--- config.mk ---
export PLATFORM = ihp-sg13g2
export DESIGN_NAME = uart_tx_fifo_param
export DESIGN_NICKNAME = d
export VERILOG_FILES = /design/src/rtl/uart_tx_fifo_param_pkg.sv /design/src/rtl/uart_sync_fifo.sv /design/src/rtl/uart_tx_fifo_param.sv
export SDC_FILE = /design/constraint.sdc
export NUM_CORES = 1
export LEC_CHECK = 0
export CORE_UTILIZATION = 26
export CTS_BUF_LIST = sg13g2_buf_16
export DETAILED_ROUTE_END_ITERATION = 6
export DONT_BUFFER_PORTS = 1
export GPL_TIMING_DRIVEN = 0
export PLACE_DENSITY = 0.5
export RECOVER_POWER = 100
export SYNTH_ARGS = -nofsm -noshare
export SYNTH_HDL_FRONTEND = slang
export SYNTH_SLANG_ARGS = --single-unit
--- constraint.sdc ---
create_clock -name CLK -period 2.9 [get_ports CLK]
set_input_delay 0.58 -clock CLK [delete_from_list [all_inputs] [get_ports CLK]]
set_output_delay 0.58 -clock CLK [all_outputs]
set_load 0.005 [all_outputs]
--- src/rtl/uart_tx_fifo_param_pkg.sv ---
// Shared definitions for the parametrised UART transmitter: parity codes,
// FSM state encoding and the parity helper.
package uart_tx_fifo_param_pkg;

  localparam int PARITY_NONE = 0;
  localparam int PARITY_EVEN = 1;
  localparam int PARITY_ODD  = 2;

  // Width of the per-frame bit counter; covers up to 9 data bits.
  localparam int BIT_CNT_W = 4;

  typedef enum logic [2:0] {
    ST_IDLE   = 3'd0,
    ST_START  = 3'd1,
    ST_DATA   = 3'd2,
    ST_PARITY = 3'd3,
    ST_STOP   = 3'd4
  } tx_state_e;

  // Parity over a zero-extended word; extra zero bits do not change the XOR.
  function automatic logic parity_bit(input logic [8:0] d, input int mode);
    return (mode == PARITY_ODD) ? ~^d : ^d;
  endfunction

endpackage

--- src/rtl/uart_sync_fifo.sv ---
// Synchronous word FIFO with first-word fall-through read and level output.
// Pushes while full and pops while empty are ignored.
module uart_sync_fifo #(
  parameter int W     = 8,
  parameter int DEPTH = 4,
  localparam int PTR_W = $clog2(DEPTH),
  localparam int LVL_W = $clog2(DEPTH + 1)
) (
  input  logic             CLK,
  input  logic             RST,
  input  logic             i_push,
  input  logic [W-1:0]     i_data,
  input  logic             i_pop,
  output logic [W-1:0]     o_data,
  output logic [LVL_W-1:0] o_level,
  output logic             o_full,
  output logic             o_empty
);

  logic [W-1:0]     r_mem [DEPTH];
  logic [PTR_W-1:0] r_wr_ptr;
  logic [PTR_W-1:0] r_rd_ptr;
  logic [LVL_W-1:0] r_level;
  logic             w_push_ok;
  logic             w_pop_ok;

  assign o_full    = (r_level == LVL_W'(DEPTH));
  assign o_empty   = (r_level == '0);
  assign w_push_ok = i_push & ~o_full;
  assign w_pop_ok  = i_pop & ~o_empty;
  assign o_data    = r_mem[r_rd_ptr];
  assign o_level   = r_level;

  // Storage write; no reset needed since the level gates every read.
  always_ff @(posedge CLK) begin
    if (w_push_ok) r_mem[r_wr_ptr] <= i_data;
  end

  // Pointers and level; pointers wrap naturally as DEPTH is a power of 2.
  always_ff @(posedge CLK) begin
    if (RST) begin
      r_wr_ptr <= '0;
      r_rd_ptr <= '0;
      r_level  <= '0;
    end else begin
      if (w_push_ok) r_wr_ptr <= r_wr_ptr + PTR_W'(1);
      if (w_pop_ok)  r_rd_ptr <= r_rd_ptr + PTR_W'(1);
      case ({w_push_ok, w_pop_ok})
        2'b10:   r_level <= r_level + LVL_W'(1);
        2'b01:   r_level <= r_level - LVL_W'(1);
        default: r_level <= r_level;
      endcase
    end
  end

endmodule

--- src/rtl/uart_tx_fifo_param.sv ---
// Parametrised UART transmitter with input word FIFO and CTS_N gating of
// frame starts. TXD is a register fed from the FSM state, so the line lags
// the state by one cycle and every bit still lasts exactly CLKS_PER_BIT.
module uart_tx_fifo_param
  import uart_tx_fifo_param_pkg::*;
#(
  parameter int CLKS_PER_BIT = 26,
  parameter int DATA_BITS    = 8,
  parameter int PARITY       = 0,
  parameter int STOP_BITS    = 1,
  parameter int FIFO_DEPTH   = 4,
  localparam int LVL_W = $clog2(FIFO_DEPTH + 1),
  localparam int CNT_W = $clog2(CLKS_PER_BIT)
) (
  input  logic                 CLK,
  input  logic                 RST,
  input  logic [DATA_BITS-1:0] DATA,
  input  logic                 DATA_VALID,
  output logic                 DATA_READY,
  input  logic                 CTS_N,
  output logic                 TXD,
  output logic                 BUSY,
  output logic [LVL_W-1:0]     FIFO_LEVEL
);

  tx_state_e              r_state;
  tx_state_e              w_state_nxt;
  logic [CNT_W-1:0]       r_baud;
  logic [BIT_CNT_W-1:0]   r_bit_cnt;
  logic [DATA_BITS-1:0]   r_shift;
  logic                   r_par;
  logic                   r_txd;
  logic                   w_tick;
  logic                   w_pop;
  logic                   w_can_start;
  logic                   w_last_data;
  logic                   w_last_stop;
  logic [DATA_BITS-1:0]   w_fifo_dout;
  logic [LVL_W-1:0]       w_fifo_level;
  logic                   w_fifo_full;
  logic                   w_fifo_empty;

  uart_sync_fifo #(
    .W     (DATA_BITS),
    .DEPTH (FIFO_DEPTH)
  ) u_fifo (
    .CLK     (CLK),
    .RST     (RST),
    .i_push  (DATA_VALID),
    .i_data  (DATA),
    .i_pop   (w_pop),
    .o_data  (w_fifo_dout),
    .o_level (w_fifo_level),
    .o_full  (w_fifo_full),
    .o_empty (w_fifo_empty)
  );

  assign w_tick      = (r_baud == CNT_W'(CLKS_PER_BIT - 1));
  assign w_can_start = ~w_fifo_empty & ~CTS_N;
  assign w_last_data = (r_bit_cnt == BIT_CNT_W'(DATA_BITS - 1));
  assign w_last_stop = (r_bit_cnt == BIT_CNT_W'(STOP_BITS - 1));

  assign DATA_READY = ~w_fifo_full;
  assign FIFO_LEVEL = w_fifo_level;
  assign BUSY       = (r_state != ST_IDLE) | ~w_fifo_empty;
  assign TXD        = r_txd;

  // State register.
  always_ff @(posedge CLK) begin
    if (RST) r_state <= ST_IDLE;
    else     r_state <= w_state_nxt;
  end

  // Next-state and pop decision; the final stop tick reuses the idle start check.
  always_comb begin
    w_state_nxt = r_state;
    w_pop       = 1'b0;
    case (r_state)
      ST_IDLE: begin
        if (w_can_start) begin
          w_pop       = 1'b1;
          w_state_nxt = ST_START;
        end
      end
      ST_START: begin
        if (w_tick) w_state_nxt = ST_DATA;
      end
      ST_DATA: begin
        if (w_tick && w_last_data)
          w_state_nxt = (PARITY != PARITY_NONE) ? ST_PARITY : ST_STOP;
      end
      ST_PARITY: begin
        if (w_tick) w_state_nxt = ST_STOP;
      end
      ST_STOP: begin
        if (w_tick && w_last_stop) begin
          if (w_can_start) begin
            w_pop       = 1'b1;
            w_state_nxt = ST_START;
          end else begin
            w_state_nxt = ST_IDLE;
          end
        end
      end
      default: w_state_nxt = ST_IDLE;
    endcase
  end

  // Baud counter, bit counter, shift register and latched parity.
  always_ff @(posedge CLK) begin
    if (RST) begin
      r_baud    <= '0;
      r_bit_cnt <= '0;
      r_shift   <= '0;
      r_par     <= 1'b0;
    end else if (w_pop) begin
      r_baud    <= '0;
      r_bit_cnt <= '0;
      r_shift   <= w_fifo_dout;
      r_par     <= parity_bit(9'(w_fifo_dout), PARITY);
    end else if (r_state != ST_IDLE) begin
      r_baud <= w_tick ? '0 : r_baud + CNT_W'(1);
      if (w_tick) begin
        case (r_state)
          ST_DATA: begin
            r_shift   <= r_shift >> 1;
            r_bit_cnt <= w_last_data ? '0 : r_bit_cnt + BIT_CNT_W'(1);
          end
          ST_STOP: r_bit_cnt <= w_last_stop ? '0 : r_bit_cnt + BIT_CNT_W'(1);
          default: r_bit_cnt <= '0;
        endcase
      end
    end
  end

  // Serial line register: driven from the current state, idle/stop high.
  always_ff @(posedge CLK) begin
    if (RST) begin
      r_txd <= 1'b1;
    end else begin
      case (r_state)
        ST_START:  r_txd <= 1'b0;
        ST_DATA:   r_txd <= r_shift[0];
        ST_PARITY: r_txd <= r_par;
        default:   r_txd <= 1'b1;
      endcase
    end
  end

endmodule
==> impl_metrics.py, run 1 <==
metrics = {
    "setup_path": {
        "worstPathArrival_ns": 2.21,
        "worstPathMaxFanout": 8,
        "cp.required_ns": 2.98,
        "critPathLaunch": "r_state[2]",
        "r2r-start": "r_state[2]",
        "path_class": "reg -> reg",
        "end_kind": "flop",
        "start_kind": "flop",
    },
    "synth": {
        "seq_area_frac_synth_pct": 55.6,
        "synth_warnings": 1,
        "synth_area_leaders": "dfrbpq_1 56%, mux2_1 10%, mux4_1 5.5%",
        "synth_top_area_share_pct": 55.6,
        "syn_area_um2": 5550,
        "synth_top_area_cell": "dfrbpq_1",
        "avgSynthCellArea_um2": 21.0,
        "yosysUniqueCellTypes": 31,
        "postSynthCellCount": 264,
        "ys_ff_latch": 63,
    },
    "layout": {
        "instances_no_fill": 353,
        "final_design_area_no_fill_um2": 6810,
        "diodes": 0,
        "layout_common_cells": "63 x dfrbpq_1, 63 x tiehi, 32 x mux2_1",
        "multiInputGateArea_um2": 2230,
        "drive_gt1_share_pct": 6.52,
        "final_nets": 366,
        "synthToLayoutAreaGrowth_pct": 22.7,
        "fillers": 1347,
        "register_area_um2": 3090,
        "utilization_pct": 32.6,
    },
    "die": {
        "core_area_um2": 20900,
        "die_area_um2": 32800,
        "die_h_um": 181,
        "floorplan.initialDensity_pct": 26.6,
        "boundaryPins": 18,
        "taps": 0,
        "chipWidth_um": 181,
        "rows": 38,
    },
    "place": {
        "gp_congestion": 0.453,
        "placed_cells": 335,
        "post-place-ws_ns": 1.11,
        "dpl.hpwl_mm": 6.47,
        "io_buffers": 0,
        "placed_cell_area_um2": 6070,
    },
    "job": {
        "drv_cap": 0,
    },
    "clock_tree": {
        "cts_setup_buffers": 0,
        "clock_latency_ns": 0.21,
        "clkSinkCount": 63,
        "cts_resized": 0,
        "cts_tree": "done",
        "clk_pin_slew_ns": 0.02,
        "htreeDepth": 4,
        "cts_inserted_buffers": 17,
        "cts_hold_buf": 0,
        "root_buffer": "buf_16",
        "clockBufferDepth": 2,
    },
    "worst_hold_path": {
        "hold_path.class": "reg -> reg",
        "hold_path.startpoint": "r_shift[2]",
    },
    "pwr": {
        "peakVddDrop_uv": 6090,
        "p_leak_nw": 920,
        "p_total_mw": 3.19,
        "power_density_nw_per_um2": 469,
    },
    "timing": {
        "worst_pin_slew_ns": 0.952,
        "rsz0062_at_grt": "false",
        "hold_slack_ns": 0.296,
        "skew_ns": 0.00455,
        "drv_fanout": 1,
        "timing.final.ws_setup_ns": 0.765,
        "fin_crit_sh_pct": 73.6,
        "setup_viol": 0,
        "fmax_mhz": 468,
        "hold_viol_final": 0,
        "slew_headroom_pct": 62.0,
        "slew_viol_final": 0,
        "setup_tns_ns": 0,
        "fin_crit_ns": 2.13,
    },
    "grt": {
        "grt_pass1_vias": 2182,
        "grt_pass1_wl_mm": 14.4,
        "antenna_found_initial": 0,
        "grtUsageTotal_pct": 3.98,
        "grt_max_degree": 17,
        "grt-ovfl-total": 0,
    },
    "detailed_routing": {
        "highest_layer": "Metal4",
        "wirelength_metal2_mm": 4.75,
        "drcViolationCount": 0,
        "num_vias": 2069,
        "ant_nets": 0,
        "finalWirelength_mm": 8.87,
        "route.metal3.wl_mm": 3.92,
        "drt-pass1-iter-count": 4,
        "drtIter0Drc": 124,
        "viasPerCell": 5.86,
        "wl_per_cell_um": 25.1,
        "metal4_length_um": 205,
    },
    "status": {
        "outcome": "finished with violations",
        "violations": "fanout limit",
    },
}
[path summary, 6_finish.rpt]
| path | end | slack, ns | cells past startpoint |
|---|---|---|---|
| max | r_shift[6] | 0.77 | 9 |
| max reg2reg | r_shift[6] | 0.77 | 9 |
| min reg2reg | r_shift[2] | 0.30 | 2 |
| min | r_shift[2] | 0.30 | 2 |
[cells in the mapped netlist]
cell type,number
a21o_1,1
a21oi_1,21
a21oi_2,1
a22oi_1,9
and2_1,1
buf_1,5
buf_2,3
buf_4,2
buf_8,3
dfrbpq_1,63
inv_1,8
mux2_1,32
mux4_1,8
nand2_1,19
nand2b_1,5
nand3_1,7
nand3b_1,5
nand4_1,4
nor2_1,16
nor2_2,1
nor2b_1,5
nor3_1,10
nor3_2,2
nor4_1,1
o21ai_1,10
or2_1,3
or3_2,1
or4_1,2
tiehi,1
xnor2_1,10
xor2_1,5
[where the power goes]
group	internal, mW	switching, mW	total [mW]
Combinational	0.284	0.220	0.504
Clock	0.844	0.307	1.15
Sequential	1.46	0.0786	1.54
[state kept, by name, summed over array words and instances, names as in the netlist, named ones only]
name	flops
r_baud	5
r_state	3
u_fifo.r_wr_ptr	2
TXD	1
r_shift	8
r_par	1
u_fifo.r_mem	32
u_fifo.o_level	3
u_fifo.r_rd_ptr	2
r_bit_cnt	4
[critical path, stage by stage, from the launching register on]
cell           delay, ns
dfrbpq_1            0.16
dlygate4sd3_1       0.39
buf_1               0.15
a21oi_1             0.17
dlygate4sd3_1       0.46
buf_1               0.21
buf_8               0.13
buf_1               0.16
a22oi_1             0.09
a21oi_1             0.08
[metal layers]
metal | vias to the layer above | global-route usage (%)
Metal1 | 1110 | -
Metal2 | 919 | 10.0
Metal3 | 40 | 6.30
Metal4 | 0 | 0
Metal5 | - | 0
[cells by family after synthesis]
group	count (synthesis)	share of synthesized area, %
AND/OR/NAND/NOR	82	13.3
AO/OA/AOI/OAI	42	7.32
other	1	0.131
buffers and inverters	21	3.73
flip-flops	63	55.6
XOR/XNOR	15	3.92
multiplexers	40	16.0
[cell type report]
cell class / instances / share of cell area, %
Buffer: 13 / 2.13
Timing Repair Buffer: 9 / 0.959
Multi-Input combinational cell: 179 / 32.8
Tie cell: 63 / 6.72
Clock inverter: 1 / 0.0800
Clock buffer: 17 / 11.3
Inverter: 8 / 0.640
Sequential cell: 63 / 45.3
Note: power is estimated with default switching activity, not from simulation.
==> run 2: changes to the inputs <==
==> constraint.sdc (replaced) <==
create_clock -name CLK -period 2.2 [get_ports CLK]
set_input_delay 0.44 -clock CLK [delete_from_list [all_inputs] [get_ports CLK]]
set_output_delay 0.44 -clock CLK [all_outputs]
set_load 0.005 [all_outputs]
==> run 2 against run 1 <==
The run still ends with fanout limit unresolved. Hold slack is essentially flat. First-iteration DRC count shrank 3.2%. Worst setup slack lost 0.31 ns. Critical endpoint unchanged. Largest power group unchanged.
==> impl_metrics.py, run 2 (same netlist as run 1, synthesis figures left out) <==
metrics = {
    "status": {
        "outcome": "finished with violations",
        "violations": "fanout limit",
    },
    "place": {
        "post-place-ws_ns": 0.524,
        "io_buffers": 0,
        "gp_congestion": 0.453,
        "dpl.hpwl_mm": 6.47,
        "placed_cells": 335,
    },
    "clock_tree": {
        "cts_setup_buffers": 0,
        "cts_hold_buf": 0,
        "cts_inserted_buffers": 17,
        "clk_pin_slew_ns": 0.02,
        "htreeDepth": 4,
        "clkSinkCount": 63,
        "cts_tree": "done",
        "clock_latency_ns": 0.21,
        "clockBufferDepth": 2,
        "root_buffer": "buf_16",
        "cts_resized": 0,
    },
    "pwr": {
        "p_leak_nw": 919,
        "intPower_mw": 3.42,
        "clockPowerShare_pct": 36.0,
        "p_sw_mw": 0.799,
        "p_seq_share_pct": 48.1,
        "power_density_nw_per_um2": 618,
        "comb_power_share_pct": 15.9,
        "peakVddDrop_uv": 8030,
        "switching_share_pct": 19.0,
    },
    "die": {
        "chipWidth_um": 181,
        "floorplan.initialDensity_pct": 26.6,
        "die_area_um2": 32800,
        "die_h_um": 181,
        "core_area_um2": 20900,
        "rows": 38,
        "taps": 0,
        "boundaryPins": 18,
    },
    "grt": {
        "antenna_found_initial": 0,
        "grtUsageTotal_pct": 3.98,
        "grt_max_degree": 17,
        "grt-ovfl-total": 0,
        "grt_pass1_wl_mm": 14.4,
        "grt_pass1_vias": 2182,
    },
    "detailed_routing": {
        "drtIter0Drc": 120,
        "viasPerCell": 5.85,
        "num_vias": 2064,
        "wl_per_cell_um": 25.1,
        "wirelength_metal2_mm": 4.74,
        "metal4_length_um": 210,
        "ant_nets": 0,
        "drt-pass1-iter-count": 4,
        "route.metal3.wl_mm": 3.91,
        "drcViolationCount": 0,
        "finalWirelength_mm": 8.85,
    },
    "timing": {
        "drv_fanout": 1,
        "slew_viol_final": 0,
        "fmax_mhz": 572,
        "fin_crit_sh_pct": 79.5,
        "fin_crit_ns": 1.75,
        "setup_tns_ns": 0,
        "hold_viol_final": 0,
        "setup_viol": 0,
        "timing.final.ws_setup_ns": 0.451,
        "rsz0062_at_grt": "false",
        "skew_ns": 0.00455,
        "worst_pin_slew_ns": 0.952,
        "slew_headroom_pct": 62.0,
    },
    "layout": {
        "largest-register": "u_fifo.r_mem",
        "largestRegisters": "u_fifo.r_mem: 32 flops, r_shift: 8 flops, r_baud: 5 flops",
        "drive_gt1_share_pct": 6.80,
        "diodes": 0,
        "layout_common_cells": "63 x dfrbpq_1, 63 x tiehi, 32 x mux2_1",
        "largest_reg_flops": 32,
        "final_nets": 366,
        "instances_no_fill": 353,
        "synthToLayoutAreaGrowth_pct": 22.9,
    },
    "worst_hold_path": {
        "hold_path.startpoint": "r_shift[2]",
        "hold_path.class": "reg -> reg",
        "holdPathEnd": "r_shift[2]",
        "hold_depth": 2,
    },
    "setup_path": {
        "start_kind": "flop",
        "critPathMaxStageDelay_ns": 0.23,
        "cp.required_ns": 2.28,
        "path_cells": "or4_1 > or3_2 > a21oi_1 > buf_8 > buf_1 > buf_8 > buf_1 > a22oi_1 > a21oi_1",
        "end_kind": "flop",
        "crit_slowest_cell": "dfrbpq_1",
        "path_class": "reg -> reg",
        "worstPathMaxFanout": 8,
        "worstPathArrival_ns": 1.83,
        "cp_num_buf_inv": 4,
        "ff2ff_setup_slack_ns": 0.45,
        "r2r_cells": 9,
        "r2r_end": "r_shift[6]",
        "r2r-start": "r_bit_cnt[0]",
        "critPathTopFamily": "buffers and inverters",
    },
    "job": {
        "drv_cap": 0,
    },
}
-- run 2: tightest hold or removal path, delay by kind of cell (launching register included) --
kind,cells,cell delay [ns]
flip-flops,1,0.17
AO/OA/AOI/OAI,1,0.05
AND/OR/NAND/NOR,1,0.03
-- run 2: through the flow --
stage | utilization (%) | power [mW] | area (µm²) | hold WS, ns
2_1_floorplan | - | 2.57 | 6000 | 0.279
3_3_place_gp | 28.7 | 2.70 | 6000 | 0.289
3_5_place_dp | 29.0 | 2.72 | 6070 | 0.293
4_1_cts | 32.8 | 4.26 | 6840 | 0.299
5_1_grt | 32.6 | 4.38 | 6820 | 0.307
6_report | 32.6 | 4.22 | 6820 | 0.296
-- run 2: how the worst max path moves through the flow --
stage,to,start,slack [ns],cells after the start
global placement,u_fifo.r_mem[2][6],DATA_VALID,0.82,5
global route,r_shift[6],r_bit_cnt[0],0.28,9
detailed placement,r_shift[3],r_bit_cnt[0],0.52,9
finish,r_shift[6],r_bit_cnt[0],0.45,9
CTS,r_shift[3],r_bit_cnt[0],0.50,9
floorplan,u_fifo.r_mem[1][0],DATA_VALID,0.99,6
-- run 2: cell type report --
cell class / count / area [µm²]
clock buffers: 17 / 771
clock inverters: 1 / 5.44
inverters: 8 / 43.5
flip-flops and latches: 63 / 3090
multi-input cells: 179 / 2230
repair buffers: 9 / 65.3
tie cells: 63 / 457
fillers: 1346 / 14100
plain buffers: 13 / 158
-- run 2: power by group through the flow --
stage / clock, mW / combinational, mW / sequential, mW
finish: 1.52 / 0.670 / 2.03
global route: 1.59 / 0.743 / 2.05
CTS: 1.54 / 0.686 / 2.03
detailed placement: 0 / 0.680 / 2.04
global placement: 0 / 0.669 / 2.04
floorplan: 0 / 0.565 / 2.00
-- run 2: layer usage --
layer,up-vias,global-route usage [%],part of all wire [%]
Metal4,0,0,2.4
Metal3,38,6.30,44
Metal5,-,0,0
Metal2,913,10.0,54
Metal1,1113,-,-
==> run 3: changes to the inputs <==
--- a/config.mk
+++ b/config.mk
@@ -5,12 +5,13 @@
 export SDC_FILE = /design/constraint.sdc
 export NUM_CORES = 1
 export LEC_CHECK = 0
+export ABC_AREA = 1
 export CORE_UTILIZATION = 26
 export CTS_BUF_LIST = sg13g2_buf_16
 export DETAILED_ROUTE_END_ITERATION = 6
 export DONT_BUFFER_PORTS = 1
 export GPL_TIMING_DRIVEN = 0
-export PLACE_DENSITY = 0.5
+export PLACE_DENSITY = 0.51
 export RECOVER_POWER = 100
 export SYNTH_ARGS = -nofsm -noshare
 export SYNTH_HDL_FRONTEND = slang
==> constraint.sdc (replaced) <==
create_clock -name CLK -period 1.6 [get_ports CLK]
set_input_delay 0.32 -clock CLK [delete_from_list [all_inputs] [get_ports CLK]]
set_output_delay 0.32 -clock CLK [all_outputs]
set_load 0.005 [all_outputs]
==> run 3 against run 2 <==
The run still ends with fanout limit unresolved. Hold slack worse by 0.018 ns. Sequential power grew 48%. Worst setup slack worse by 0.28 ns. Synthesized cell count rose by 54%. Highest routed layer unchanged.
==> impl_metrics.py, run 3 <==
metrics = {
    "clock_tree": {
        "root_buffer": "buf_16",
        "cts_tree": "done",
        "cts_inserted_buffers": 17,
        "clock_latency_ns": 0.21,
        "htreeDepth": 4,
        "clk_pin_slew_ns": 0.02,
        "cts_hold_buf": 0,
        "clkSinkCount": 63,
        "clockBufferDepth": 2,
    },
    "setup_path": {
        "path_class": "reg -> reg",
        "end_kind": "flop",
        "worstPathMaxFanout": 8,
        "path_depth": 10,
        "r2r_end": "u_fifo.r_mem[0][5]",
        "r2r-start": "u_fifo.o_level[0]",
        "critPathTopFamily": "buffers and inverters",
        "cp.required_ns": 1.68,
        "r2r_cells": 10,
        "critPathLaunch": "u_fifo.o_level[0]",
        "crit_slowest_cell": "dfrbpq_1",
        "start_kind": "flop",
        "path_cells": "nor2_2 > nand2_1 > nand2_2 > inv_1 > nand3_1 > buf_2 > buf_2 > buf_1 > nand2_1 > o21ai_1",
        "worstPathArrival_ns": 1.50,
        "ff2ff_setup_slack_ns": 0.17,
        "critPathMaxStageDelay_ns": 0.21,
        "cp_num_buf_inv": 4,
        "critical_path.endpoint": "u_fifo.r_mem[0][5]",
    },
    "detailed_routing": {
        "drtIter0Drc": 153,
        "drt-pass1-iter-count": 4,
        "ant_nets": 0,
        "finalWirelength_mm": 10.7,
        "num_vias": 2723,
        "viasPerCell": 5.39,
        "drcViolationCount": 0,
        "wl_per_cell_um": 21.1,
    },
    "grt": {
        "grt-busiest-layer": "Metal2",
        "grt_pass1_wl_mm": 17.4,
        "grtUsageTotal_pct": 4.27,
        "grt_pass1_vias": 2849,
        "grt_max_degree": 17,
        "grt-ovfl-total": 0,
        "use_metal4_pct": 0,
        "metal3_usage_pct": 6.84,
        "grt_use_metal2_pct": 10.6,
        "antenna_found_initial": 0,
    },
    "status": {
        "outcome": "finished with violations",
        "violations": "fanout limit",
    },
    "place": {
        "io_buffers": 0,
        "gp_congestion": 0.462,
        "placed_cell_area_um2": 6620,
        "dpl.hpwl_mm": 8.06,
    },
    "synth": {
        "yosys.cell_count.top_type": "nand2_1",
        "synth_top_area_cell": "dfrbpq_1",
        "synth_area_leaders": "dfrbpq_1 51%, nand2_1 13%, o21ai_1 5.7%",
        "ys_ff_latch": 63,
        "ys.flop_type": "dfrbpq_1",
        "seq_area_frac_synth_pct": 50.7,
        "postSynthCellCount": 407,
        "yosysUniqueCellTypes": 30,
        "synth_commonest_cells": "110 x nand2_1, 63 x dfrbpq_1, 38 x o21ai_1",
        "syn_area_um2": 6090,
        "avgSynthCellArea_um2": 15.0,
        "synth_top_area_share_pct": 50.7,
        "synth_warnings": 1,
    },
    "layout": {
        "final_common_cell": "nand2_1",
        "synthToLayoutAreaGrowth_pct": 21.9,
        "final_nets": 518,
        "largest_reg_flops": 32,
        "largest-register": "u_fifo.r_mem",
        "final_design_area_no_fill_um2": 7420,
        "drive_gt1_share_pct": 10.5,
        "layout_common_cells": "113 x nand2_1, 63 x dfrbpq_1, 63 x tiehi",
        "diodes": 0,
        "largestRegisters": "u_fifo.r_mem: 32 flops, r_shift: 8 flops, r_baud: 5 flops",
    },
    "timing": {
        "setup_viol": 0,
        "setup_tns_ns": 0,
        "hold_viol_final": 0,
        "slew_viol_final": 0,
        "fin_crit_ns": 1.43,
        "slew_headroom_pct": 87.2,
        "fin_crit_sh_pct": 89.1,
        "rsz0062_at_grt": "false",
        "skew_ns": 0.00677,
        "fmax_mhz": 701,
        "drv_fanout": 1,
        "worst_pin_slew_ns": 0.322,
    },
    "die": {
        "die_area_um2": 35300,
        "taps": 0,
        "boundaryPins": 18,
        "die_h_um": 188,
        "rows": 40,
        "floorplan.initialDensity_pct": 26.4,
        "core_area_um2": 23100,
        "chipWidth_um": 188,
    },
    "pwr": {
        "p_leak_nw": 1010,
        "p_seq_share_pct": 44.9,
        "power_density_nw_per_um2": 905,
        "p_sw_mw": 1.66,
        "switching_share_pct": 24.7,
        "peakVddDrop_uv": 10800,
        "intPower_mw": 5.05,
        "clockPowerShare_pct": 31.4,
        "comb_power_share_pct": 23.7,
    },
    "worst_hold_path": {
        "hold_path.class": "in -> reg",
        "hold_path.startpoint": "RST",
    },
    "job": {
        "drv_cap": 0,
    },
}
## run 3: cell types whose count changed after synthesis, sizes merged, moves of 5 or more
cell and delta:
nor2 +15, nor2b +8, mux2 -32, nand2 +108, nand3 +19, mux4 -8
o21ai +28, inv +29, nand3b -5
## run 3: cells by family (layout without fill, tap and decap cells)
logic type | Yosys count | count (layout) | synth area share, %
AOI/OAI and AO/OA | 62 | 62 | 9.39
xor gates and xnor gates | 11 | 11 | 2.62
buffers and inverters | 50 | 86 | 7.16
DFF | 63 | 63 | 50.7
other | 1 | 63 | 0.119
and+or+nand+nor | 220 | 220 | 30.0
## run 3: worst min-delay path by stage
stage,endpoint,slack [ns],cells after the start
2_1_floorplan,u_fifo.r_mem[3][4],0.27,2
3_3_place_gp,u_fifo.r_mem[3][2],0.28,2
3_5_place_dp,u_fifo.r_mem[2][7],0.28,2
4_1_cts,u_fifo.r_mem[0][5],0.26,2
5_1_grt,u_fifo.r_mem[0][5],0.26,2
6_report,u_fifo.o_level[2],0.28,3
## run 3: metal layers
| metal | share of wire [%] | wire length (µm) | vias up |
|---|---|---|---|
| Metal1 | - | - | 1492 |
| Metal2 | 56 | 6000 | 1214 |
| Metal4 | 0.66 | 70 | 0 |
| Metal3 | 43 | 4600 | 17 |
| Metal5 | 0 | 0 | - |
## run 3: power by group through the flow
stage                     Sequential (mW)  Clock [mW]  Combinational, mW
final                                3.01        2.11               1.59
after global routing                 3.06        2.20               1.82
after CTS                            3.02        2.14               1.61
after detailed placement             3.03           0               1.60
after global placement               3.03           0               1.55
after floorplan                      2.98           0               1.29
## run 3: worst min-delay path, stage by stage
cell	delay [ns]
inv_1	0.05
nand2_1	0.05
nor2_1	0.03
## run 3: final cells by class
type | count | area, µm²
tie cells | 63 | 457
fillers | 1539 | 15700
flip-flops and latches | 63 | 3090
repair buffers | 18 | 132
clock inverters | 1 | 5.44
inverters | 37 | 225
plain buffers | 13 | 203
multi-input cells | 293 | 2540
clock buffers | 17 | 771
## run 3: through the flow
stage          setup slack (ns)  util [%]  hold slack, ns  instances  total power, mW
6_report                  0.174      32.1           0.278        505             6.71
5_1_grt                  0.0341      32.1           0.263        505             7.08
4_1_cts                  0.0701      32.1           0.265        499             6.77
3_5_place_dp             0.0708      28.7           0.282        481             4.64
3_3_place_gp              0.279      28.3           0.278        469             4.58
2_1_floorplan             0.526         -           0.268        469             4.27
## run 3: repair_timing
item | 4_1_cts | 5_1_grt
gates resized for setup | 0 | 1
setup buffers | 0 | 6
setup endpoints to repair | 0 | 16
